**src/rtl/reg_select_file.sv**
```systemverilog
// Sixteen-entry general register file with IR-field register selection and one-hot bus source selects.
// Also produces the sign-extended IR immediate and a sticky flag for illegal select combinations.
module reg_select_file #(
  parameter int IMM_W = 19
) (
  input  logic        clk,
  input  logic        clr,
  input  logic [31:0] IR,
  input  logic        Gra,
  input  logic        Grb,
  input  logic        Grc,
  input  logic        Rin,
  input  logic        Rout,
  input  logic        BAout,
  input  logic [31:0] BusMuxOut,
  output logic        R0out,
  output logic        R1out,
  output logic        R2out,
  output logic        R3out,
  output logic        R4out,
  output logic        R5out,
  output logic        R6out,
  output logic        R7out,
  output logic        R8out,
  output logic        R9out,
  output logic        R10out,
  output logic        R11out,
  output logic        R12out,
  output logic        R13out,
  output logic        R14out,
  output logic        R15out,
  output logic [31:0] BusMuxIn_R0,
  output logic [31:0] BusMuxIn_R1,
  output logic [31:0] BusMuxIn_R2,
  output logic [31:0] BusMuxIn_R3,
  output logic [31:0] BusMuxIn_R4,
  output logic [31:0] BusMuxIn_R5,
  output logic [31:0] BusMuxIn_R6,
  output logic [31:0] BusMuxIn_R7,
  output logic [31:0] BusMuxIn_R8,
  output logic [31:0] BusMuxIn_R9,
  output logic [31:0] BusMuxIn_R10,
  output logic [31:0] BusMuxIn_R11,
  output logic [31:0] BusMuxIn_R12,
  output logic [31:0] BusMuxIn_R13,
  output logic [31:0] BusMuxIn_R14,
  output logic [31:0] BusMuxIn_R15,
  output logic [31:0] C_sign_extended,
  output logic        sel_err
);

  logic [31:0] regs_reg [16];
  logic        sel_err_reg;
  logic        sel_err_next;
  logic [3:0]  sel_idx;
  logic        sel_valid;
  logic [15:0] decode;
  logic [15:0] rx_out;
  logic        multi_sel;
  logic        unused_ir_bits;

  assign unused_ir_bits = ^IR[31:27];

  // Gra wins over Grb, which wins over Grc
  always_comb begin
    sel_idx   = 4'd0;
    sel_valid = 1'b0;
    if (Gra) begin
      sel_idx   = IR[26:23];
      sel_valid = 1'b1;
    end else if (Grb) begin
      sel_idx   = IR[22:19];
      sel_valid = 1'b1;
    end else if (Grc) begin
      sel_idx   = IR[18:15];
      sel_valid = 1'b1;
    end
  end

  genvar gi;
  generate
    for (gi = 0; gi < 16; gi++) begin : g_decode
      assign decode[gi] = sel_valid && (sel_idx == 4'(gi));
      assign rx_out[gi] = decode[gi] && (Rout || BAout);
    end
  endgenerate

  always_ff @(posedge clk) begin
    for (int i = 0; i < 16; i++) begin
      if (clr) begin
        regs_reg[i] <= 32'h0;
      end else if (Rin && decode[i]) begin
        regs_reg[i] <= BusMuxOut;
      end
    end
  end

  assign multi_sel = (Gra && Grb) || (Gra && Grc) || (Grb && Grc);

  always_comb begin
    sel_err_next = sel_err_reg;
    if ((Rin || Rout || BAout) && (multi_sel || !sel_valid)) begin
      sel_err_next = 1'b1;
    end
    if (Rout && BAout) begin
      sel_err_next = 1'b1;
    end
  end

  always_ff @(posedge clk) begin
    if (clr) begin
      sel_err_reg <= 1'b0;
    end else begin
      sel_err_reg <= sel_err_next;
    end
  end

  assign sel_err         = sel_err_reg;
  assign C_sign_extended = {{(32 - IMM_W){IR[IMM_W-1]}}, IR[IMM_W-1:0]};

  assign R0out  = rx_out[0];
  assign R1out  = rx_out[1];
  assign R2out  = rx_out[2];
  assign R3out  = rx_out[3];
  assign R4out  = rx_out[4];
  assign R5out  = rx_out[5];
  assign R6out  = rx_out[6];
  assign R7out  = rx_out[7];
  assign R8out  = rx_out[8];
  assign R9out  = rx_out[9];
  assign R10out = rx_out[10];
  assign R11out = rx_out[11];
  assign R12out = rx_out[12];
  assign R13out = rx_out[13];
  assign R14out = rx_out[14];
  assign R15out = rx_out[15];

  // A base-address read of R0 yields zero without touching the stored value
  assign BusMuxIn_R0  = BAout ? 32'h0 : regs_reg[0];
  assign BusMuxIn_R1  = regs_reg[1];
  assign BusMuxIn_R2  = regs_reg[2];
  assign BusMuxIn_R3  = regs_reg[3];
  assign BusMuxIn_R4  = regs_reg[4];
  assign BusMuxIn_R5  = regs_reg[5];
  assign BusMuxIn_R6  = regs_reg[6];
  assign BusMuxIn_R7  = regs_reg[7];
  assign BusMuxIn_R8  = regs_reg[8];
  assign BusMuxIn_R9  = regs_reg[9];
  assign BusMuxIn_R10 = regs_reg[10];
  assign BusMuxIn_R11 = regs_reg[11];
  assign BusMuxIn_R12 = regs_reg[12];
  assign BusMuxIn_R13 = regs_reg[13];
  assign BusMuxIn_R14 = regs_reg[14];
  assign BusMuxIn_R15 = regs_reg[15];

endmodule
```
**config.mk**
```make
export PLATFORM = asap7
export DESIGN_NAME = reg_select_file
export DESIGN_NICKNAME = d
export VERILOG_FILES = /design/src/rtl/reg_select_file.sv
export SDC_FILE = /design/constraint.sdc
export NUM_CORES = 1
export LEC_CHECK = 0
export BUFFER_PORTS_ARGS = -buffer_cell BUFx2_ASAP7_75t_R
export CORE_MARGIN = 1.2
export CORE_UTILIZATION = 60
export CORNER = BC
export CTS_BUF_LIST = BUFx16f_ASAP7_75t_R
export DETAILED_ROUTE_END_ITERATION = 8
export GPL_TIMING_DRIVEN = 0
export HOLD_SLACK_MARGIN = 12.0
export PLACE_DENSITY = 0.95
export SYNTH_ARGS = -nofsm -noshare
export SYNTH_HDL_FRONTEND = slang
export SYNTH_SLANG_ARGS = --single-unit
```
**constraint.sdc**
```tcl
# times in ps, capacitances in fF
create_clock -name clk -period 380 [get_ports clk]
set_input_delay 76 -clock clk [delete_from_list [all_inputs] [get_ports clk]]
set_output_delay 76 -clock clk [all_outputs]
set_load 5 [all_outputs]
```
==> results.md, run 1 <==
* Yosys top cell area share at 41.5%
* Power, Total at 4.25 mW
* Final worst slack at 21.2 ps
* Die width at 26.9 um
* Non-Filler Cell Area, Final at 422 um^2
* # nets final at 3867
* Final Max Tran Viols at 0
* Worst path required time at 304 ps
* Mapped cell area at 361 um^2
* Placed cell areas at 410 um^2
* Total grt overflow at 0
* Filler Cell Count at 2704
* Hold Startpoint: BusMuxOut[31]
* First-pass DRT Iterations at 4
* Ranking of synthesized cells by area: DFFHQNx1 (41%), NOR2x1 (12%), AO21x1 (11%)
* Max_cap viols at 0
* Die area at 724 um^2
* Commonest non-fill, non-tap cell in the layout: BUFx2
* Tmin final at 359 ps
* CTS Sinks at 513
* Crit end category: output pin
* First-pass GRT wire length at 16.2 mm
* Final Setup Violations at 0
* Pleak at 281 nW
* Final HPWL DP at 8.51 mm
* Cell Rows at 90
* Placed insts at 3948
* Pin count of the biggest net entering global routing at 28
* Clk Latency, worst-skew pair at 66 ps
* Cell accounting for the most synthesized area: DFFHQNx1
* Routed via count at 30800
* P&R area growth vs syn at 16.9%
* Post-synthesis sequential area ratio at 41.5%
* Max IR drop VDD at 5660 uV
* Clock slew at reported path FFs at 18 ps
* Slew @ Worst Pin at 114 ps
* Initial DRC count at 788
* Initial Util at 60.7%
* Reg-to-reg startpoint: regs_reg[0][11]$_SDFFCE_PN0P_
* Die height at 26.9 um
* Inserted Clock Buffers at 26
* Sequential cell area at 150 um^2
* Run status: completed
* Root buffer cell: BUFx16f
* Most frequent cells in the layout: BUFx2 (1117), DFFHQNx1 (513), NOR2x1 (512), INVx1 (488), AO21x1 (469)
* Finished Layout Cells at 3995
* CTS H-Tree Depth at 1
* RSZ-0062 raised after global routing: no
* Syn_area_per_cell at 0.114 um^2
* Post-route clock period utilization at 94.4%
* HP Class: in2reg
* IO Count at 633
* Final hold violation count at 0
* Diodes inserted at 0
* # DRC at 0
* Vias per cell at 7.72
* Core area at 594 um^2
* Synth Warn # at 1
* Fmax at 2.79 GHz
* Drt total wl at 11.5 mm
* Post-DRT Antenna Nets at 0
* Relative slew margins at 64.3%
* CTS tree: built
* Routed len/inst at 2.88 um
* Share of layout cells above drive strength 1 at 33.4%
* GPL Wtd Cong at 0.642
* Port buffer count at 609
* Mapped Cells at 3159
* Number of global-route vias before repair at 26800
* CP Class: in2out
* Clock Path Buffers at 3
* Worst hold margin at 35.8 ps
* Critical path launch point: Gra
* Synth Register Bits at 513
* Overall Global Routing Usage at 18.1%
* DP Worst Slack at -17.5 ps
* CP arrival at 283 ps
* Setup Skew at 0 ps
* Synth unique cells at 29
* Worst Setup Start Kind: input port
* Mapped Nets at 3231
* PD cells at 10100 nW/um^2
* Max FFs per register at 512
* Multi-input logic area at 149 um^2
* Worst-path fanout max at 19
## area by class of cell
type / instances / share of cell area (%)
Multi-Input combinational cell: 1611 / 35.4
Clock inverter: 18 / 0.415
Timing Repair Buffer: 610 / 10.6
Tap cell: 180 / 1.25
Clock buffer: 30 / 2.28
Sequential cell: 513 / 35.5
Buffer: 545 / 9.58
Inverter: 488 / 5.07
## synthesized netlist by cell type
library cell,number
DFFHQNx1,513
NOR2x1,512
BUFx2,510
INVx1,487
AO21x1,469
AND4x1,270
AND3x1,228
BUFx3,35
OA21x2,35
OAI22x1,32
AO21x2,19
AND2x2,9
NAND2x1,9
NAND3x1,7
NAND2x2,5
AO221x1,2
AOI21x1,2
BUFx6f,2
OR2x2,2
OR4x1,2
AND5x2,1
AO22x1,1
AOI211x1,1
AOI221x1,1
AOI22x1,1
INVx2,1
OA211x2,1
OR3x1,1
XNOR2x2,1
## power by group
group	total, mW	leakage [nW]	switching (mW)	internal [mW]
Clock	1.52	10.9	0.772	0.751
Sequential	2.12	84.5	0.0308	2.09
Combinational	0.607	185	0.419	0.187
## final timing paths
path	end	slack [ps]	depth (start not counted)
setup / recovery	R13out	21	9
hold / removal	regs_reg[0][63]$_SDFFCE_PN0P_	36	3
setup reg to reg	regs_reg[0][11]$_SDFFCE_PN0P_	297	2
hold reg to reg	regs_reg[0][20]$_SDFFCE_PN0P_	49	2
## logic make-up (layout without fill, tap and decap cells)
family / Yosys count / in the layout / share of synthesized area, %
AND/OR/NAND/NOR: 1046 / 1046 / 26.8
buffers and inverters: 1035 / 1691 / 17.2
AO/OA/AOI/OAI: 564 / 564 / 14.6
flip-flops: 513 / 513 / 41.5
XOR/XNOR: 1 / 1 / 0.0445
## worst max-delay path: stages
cell and delay, ps:
BUFx2 13, BUFx3 21, AO21x1 18, AO21x1 18
AND4x1 23, BUFx3 22, BUFx3 33, AND4x1 29
BUFx2 22
## layer usage
layer	vias to the layer above	GRT usage, %	wire length [um]	share of wire (%)
M7	-	0	0	0
M6	0	0	7	0.061
M5	10	6.68	738	6.4
M4	707	7.92	2070	18
M3	3532	35.5	5290	46
M2	15500	38.8	3400	30
M1	11100	-	-	-
## per-stage QoR
step / util (%) / setup TNS [ps]
after detailed placement: 69.0 / -62.8
after CTS: 70.9 / 0
after global placement: 69.0 / -64.2
final: 70.9 / 0
after floorplan: - / 0
after global routing: 70.9 / 0
## repair_timing
item | 4_1_cts | 5_1_grt
setup buffers | 1 | 0
setup endpoints to repair | 7 | 2
resized for setup | 0 | 0
gates cloned | 0 | 0
hold buffers | 0 | 0
Power figures use the tool's default switching activity.
==> run 2: changes to the inputs <==
--- a/config.mk
+++ b/config.mk
@@ -9,7 +9,6 @@
 export CORE_MARGIN = 1.2
 export CORE_UTILIZATION = 60
 export CORNER = BC
-export CTS_BUF_LIST = BUFx16f_ASAP7_75t_R
 export DETAILED_ROUTE_END_ITERATION = 8
 export GPL_TIMING_DRIVEN = 0
 export HOLD_SLACK_MARGIN = 12.0
==> run 2 against run 1 <==
Net effect: register-to-register slack is essentially flat; critical path type unchanged; clock skew unchanged; routed wire length rose by 0.39%; largest power group unchanged; count of clock-buffer cells in the layout up 9; setup slack gained 0.11 ps; maximum frequency about the same; non-clock buffer count unchanged; cell count unchanged; highest routed layer unchanged.
==> results.md, run 2 (synthesis results as in run 1) <==
* Fmax at 2.79 GHz (about the same)
* Cell Rows at 90 (unchanged)
* Initial Util at 60.7% (unchanged)
* Share of layout cells above drive strength 1 at 33.5% (about the same)
* Clock slew at reported path FFs at 18 ps (about the same)
* Pleak at 281 nW (+0.17%)
* CTS Sinks at 513 (unchanged)
* Max_cap viols at 0 (unchanged)
* Setup Skew at 0 ps (unchanged)
* HP Class: in2reg
* CTS H-Tree Depth at 1 (unchanged)
* Initial DRC count at 716 (-9.1%)
* Commonest non-fill, non-tap cell in the layout: BUFx2
* Final hold violation count at 0 (unchanged)
* Crit end category: output pin
* Final worst slack at 21.3 ps (+0.106 ps)
* P&R area growth vs syn at 17.0%
* Die width at 26.9 um (unchanged)
* Worst Setup Start Kind: input port
* Finished Layout Cells at 3995 (unchanged)
* Root buffer cell: BUFx8
* CTS tree: built
* Relative slew margins at 64.7% (+0.43 points)
* Vias per cell at 7.75 (+0.40%)
* Die height at 26.9 um (unchanged)
* First-pass GRT wire length at 16.3 mm (+0.59%)
* GPL Wtd Cong at 0.642 (unchanged)
* RSZ-0062 raised after global routing: no
* Placed insts at 3948 (unchanged)
* Max FFs per register at 512 (unchanged)
* Max IR drop VDD at 4890 uV (-14%)
* Overall Global Routing Usage at 18.2% (+0.095 points)
* Clock Path Buffers at 3 (unchanged)
* Port buffer count at 609 (unchanged)
* Inserted Clock Buffers at 26 (unchanged)
* R2R Setup Slk at 296 ps (about the same)
* Run status: completed
* Worst path required time at 304 ps (about the same)
* Pin count of the biggest net entering global routing at 28 (unchanged)
* DP Worst Slack at -17.5 ps (unchanged)
* Die area at 724 um^2 (unchanged)
* Most frequent cells in the layout: BUFx2 (1118), DFFHQNx1 (513), NOR2x1 (512), INVx1 (487), AO21x1 (469)
* Total grt overflow at 0 (unchanged)
* Final HPWL DP at 8.51 mm (unchanged)
* CP arrival at 283 ps (about the same)
* Core area at 594 um^2 (unchanged)
* Post-route clock period utilization at 94.4% (about the same)
* Number of global-route vias before repair at 26900 (+0.41%)
* Tmin final at 359 ps (-0.106 ps)
* First-pass DRT Iterations at 4 (unchanged)
* Final Max Tran Viols at 0 (unchanged)
* IO Count at 633 (unchanged)
* Slew @ Worst Pin at 113 ps (-1.36 ps)
* PD cells at 10200 nW/um^2 (+1.0%)
* Clk Latency, worst-skew pair at 76 ps (+11 ps)
* # DRC at 0 (unchanged)
* Final Setup Violations at 0 (unchanged)
* Post-DRT Antenna Nets at 0 (unchanged)
* Final Util at 71.0% (+0.088 points)
* Routed via count at 31000 (+0.40%)
* CP Class: in2out
* Worst-path fanout max at 10 (-9)
* Diodes inserted at 0 (unchanged)
* Drt total wl at 11.5 mm (+0.39%)
* # nets final at 3867 (unchanged)
* Routed len/inst at 2.89 um (+0.39%)
==> run 2: path summary, 6_finish.rpt <==
| kind | endpoint | from | cells after the start |
|---|---|---|---|
| setup reg to reg | regs_reg[0][0]$_SDFFCE_PN0P_ | regs_reg[0][0]$_SDFFCE_PN0P_ | 2 |
| hold / removal | regs_reg[0][63]$_SDFFCE_PN0P_ | BusMuxOut[31] | 3 |
| setup / recovery | R10out | Gra | 8 |
| hold reg to reg | sel_err$_SDFFE_PP0P_ | sel_err$_SDFFE_PP0P_ | 2 |
==> run 2: what timing repair did <==
action                     in CTS  in global routing
setup buffers                   1                  0
cloned                          0                  0
setup endpoints to repair       7                  2
hold buffers                    0                  0
gates resized for setup         0                  0
==> run 2: area by class of cell <==
type / instances / area [um^2]
Buffer: 545 / 40.4
Clock buffer: 39 / 10.7
Clock inverter: 9 / 1.24
Fill cell: 2684 / 172
Inverter: 488 / 21.4
Multi-Input combinational cell: 1611 / 149
Sequential cell: 513 / 150
Tap cell: 180 / 5.25
Timing Repair Buffer: 610 / 44.5
==> run 2: power breakdown <==
| group | switching [mW] | total [mW] | internal [mW] |
|---|---|---|---|
| Combinational | 0.419 | 0.607 | 0.187 |
| Clock | 0.763 | 1.57 | 0.809 |
| Sequential | 0.0309 | 2.12 | 2.09 |
| Total | 1.21 | 4.30 | 3.09 |
==> run 2: worst max-delay path, stage by stage <==
cell     delay, ps
BUFx2           13
BUFx3           20
NAND2x1         25
AND2x2          27
BUFx2           29
BUFx2           32
AND4x1          31
BUFx2           22
==> run 2: metrics by stage <==
stage                     area (um^2)  total power, mW  TNS, ps  hold WS (ps)
after detailed placement          410             2.79    -62.8          47.0
final                             422             4.30        0          23.7
after CTS                         422             4.28        0          22.6
after global routing              422             4.35        0          24.5
after global placement            410             2.79    -64.2          47.8
after floorplan                   361             2.63        0          47.0
==> run 2: routing by layer <==
metal,track usage [%],routed length [um]
M2,38.7,3410
M3,35.7,5320
M4,8.23,2070
M5,6.64,731
M6,0,10
M7,0,0
==> run 3: changes to the inputs <==
--- a/config.mk
+++ b/config.mk
@@ -6,6 +6,7 @@
 export NUM_CORES = 1
 export LEC_CHECK = 0
 export BUFFER_PORTS_ARGS = -buffer_cell BUFx2_ASAP7_75t_R
+export CORE_ASPECT_RATIO = 1.4
 export CORE_MARGIN = 1.2
 export CORE_UTILIZATION = 60
 export CORNER = BC
==> run 3 against run 2 <==
Net effect: via count down 2.4%; core utilization up 0.39 points; setup slack worse by 0.21 ps; count of clock-buffer cells in the layout down 6; critical path depth grew 1; combinational power is essentially flat; critical endpoint is now R15out; largest power group unchanged.
==> results.md, run 3 (synthesis results as in run 1) <==
* Routed len/inst at 2.86 um (-1.0%)
* Max FFs per register at 512 (unchanged)
* Die width at 23.1 um (-14%)
* Crit end category: output pin
* Power, Total at 4.15 mW (-3.7%)
* Worst Setup Start Kind: input port
* Pin count of the biggest net entering global routing at 29 (+3.6%)
* WP buf/inv at 5 (unchanged)
* Commonest non-fill, non-tap cell in the layout: BUFx2
* IO Count at 633 (unchanged)
* Placed insts at 3980 (+0.81%)
* P&R area growth vs syn at 16.9%
* First-pass GRT wire length at 16.3 mm (about the same)
* Top delay family on crit path: buffers and inverters
* Part of the power in the clock network at 34.1% (-2.4 points)
* Run status: completed
* Tmin final at 359 ps (+0.208 ps)
* Root buffer cell: BUFx8
* CP arrival at 283 ps (about the same)
* Setup TNS at 0 ps (unchanged)
* Pleak at 279 nW (-0.65%)
* Vias per cell at 7.51 (-3.0%)
* Final Setup Violations at 0 (unchanged)
* Hold Buf Count CTS at 0 (unchanged)
* Max IR drop VDD at 5890 uV (+20%)
* CTS H-Tree Depth at 1 (unchanged)
* Relative slew margins at 62.3% (-2.4 points)
* Reg-to-reg startpoint: regs_reg[0][29]$_SDFFCE_PN0P_
* Final HPWL DP at 8.61 mm (+1.2%)
* Clock Path Buffers at 3 (unchanged)
* Inserted Clock Buffers at 24 (-7.7%)
* PD cells at 9830 nW/um^2 (-3.6%)
* CTS tree: built
* Hold Crit Depth at 3 (unchanged)
* Initial Util at 61.1% (+0.42 points)
* Cell Rows at 106 (+18%)
* Placed cell areas at 411 um^2 (+0.23%)
* Internal power at 2.97 mW (-4.0%)
* Worst path required time at 304 ps (about the same)
* Net Sw Frac at 28.4% (+0.23 points)
* Most frequent cells in the layout: BUFx2 (1120), DFFHQNx1 (513), NOR2x1 (512), INVx1 (487), AO21x1 (469)
* CTS Sinks at 513 (unchanged)
* Seq pwr share at 51.2% (+1.8 points)
* Drt total wl at 11.5 mm (-0.42%)
* Hold Startpoint: BusMuxOut[30]
* CP Class: in2out
* Share of layout cells above drive strength 1 at 33.4% (-0.12 points)
* Final Util at 71.4% (+0.39 points)
* Crit-path slowest cell: BUFx3
* Setup Skew at 0 ps (unchanged)
* Core area at 590 um^2 (-0.68%)
* Initial DRC count at 665 (-7.1%)
* Total grt overflow at 0 (unchanged)
* Worst-path fanout max at 19 (+9)
* DP Worst Slack at -8.65 ps (+8.84 ps)
* Non-Filler Cell Area, Final at 422 um^2 (-0.13%)
* Slew @ Worst Pin at 121 ps (+7.63 ps)
* CP cell instances: BUFx2 -> BUFx3 -> AO21x1 -> AO21x1 -> AND4x1 -> BUFx3 -> BUFx3 -> AND4x1 -> BUFx2
* Routed via count at 30200 (-2.4%)
* RSZ-0062 raised after global routing: no
* CP peak stage delay at 33 ps (+2 ps)
* GPL Wtd Cong at 0.635 (-1.0%)
* Combinational Power Share at 14.7% (+0.6 points)
* Fmax at 2.79 GHz (about the same)
* Worst path depth at 9 (+1)
* Max_cap viols at 0 (unchanged)
* Port buffer count at 609 (unchanged)
* Final worst slack at 21.1 ps (-0.208 ps)
* # nets final at 3865 (-0.052%)
* Critical path launch point: Gra
* Sw Pwr at 1.18 mW (-2.9%)
* Die area at 726 um^2 (+0.22%)
* Number of global-route vias before repair at 27100 (+0.79%)
* Final hold violation count at 0 (unchanged)
* Final Max Tran Viols at 0 (unchanged)
* # DRC at 0 (unchanged)
* Worst reg2reg path depth at 2 (unchanged)
* Clk Latency, worst-skew pair at 75 ps (about the same)
* Post-route clock period utilization at 94.4% (about the same)
* Finished Layout Cells at 4020 (+0.63%)
* Post-DRT Antenna Nets at 0 (unchanged)
* First-pass DRT Iterations at 5 (+1)
* Overall Global Routing Usage at 18.1% (-0.070 points)
* Diodes inserted at 0 (unchanged)
* Worst hold margin at 27.5 ps (+3.78 ps)
* Clock slew at reported path FFs at 28 ps (+9 ps)
* Die height at 31.4 um (+17%)
* Filler Cell Count at 2782 (+3.7%)
* HP Class: in2reg
* Crit-path most repeated cell: BUFx3
==> run 3: cell types whose count changed in the layout (fill, tap and decap cells not counted), sizes merged <==
cell / delta
BUF: -6
INV: -3
CKINVDC: +2
==> run 3: power groups by stage <==
stage | Clock (mW) | Sequential (mW) | Combinational, mW
2_1_floorplan | 0 | 2.19 | 0.433
3_3_place_gp | 0 | 2.20 | 0.593
3_5_place_dp | 0 | 2.20 | 0.598
4_1_cts | 1.40 | 2.13 | 0.600
5_1_grt | 1.44 | 2.12 | 0.620
6_report | 1.41 | 2.12 | 0.609
==> run 3: layout make-up <==
class                           instances  area, um^2  share of cell area, %
Buffer                                545        40.4                   9.58
Clock buffer                           33        9.05                   2.15
Clock inverter                          8        1.36                  0.322
Inverter                              488        21.4                   5.07
Multi-Input combinational cell       1611         149                   35.4
Sequential cell                       513         150                   35.5
Tap cell                              212        6.18                   1.47
Timing Repair Buffer                  610        44.5                   10.6
==> run 3: per-layer routing <==
metal	vias to the layer above	routed length, um	global-route usage [%]
M3	3052	5570	37.7
M6	8	9	0
M5	14	559	5.07
M2	15500	3390	37.7
M7	-	48	0.602
M1	11100	-	-
M4	491	1920	7.28
==> run 3: worst register-to-register path: stages, from the launching register on <==
cell      delay, ps
DFFHQNx1         46
OAI22x1          11
OA21x2           18
==> run 3: what timing repair did <==
action                                  in CTS  in global routing
gates resized for setup                      0                  0
setup buffers                                1                  0
endpoints found under the hold margin        0                  0
endpoints found under the setup margin       4                  6
pin swaps                                    0                  0
==> run 3: path summary, 6_finish.rpt <==
path                                          to  slack (ps)
setup / recovery                          R15out          21
hold / removal    regs_reg[1][222]$_SDFFCE_PN0P_          28
hold reg to reg             sel_err$_SDFFE_PP0P_          47
setup reg to reg   regs_reg[0][29]$_SDFFCE_PN0P_         300
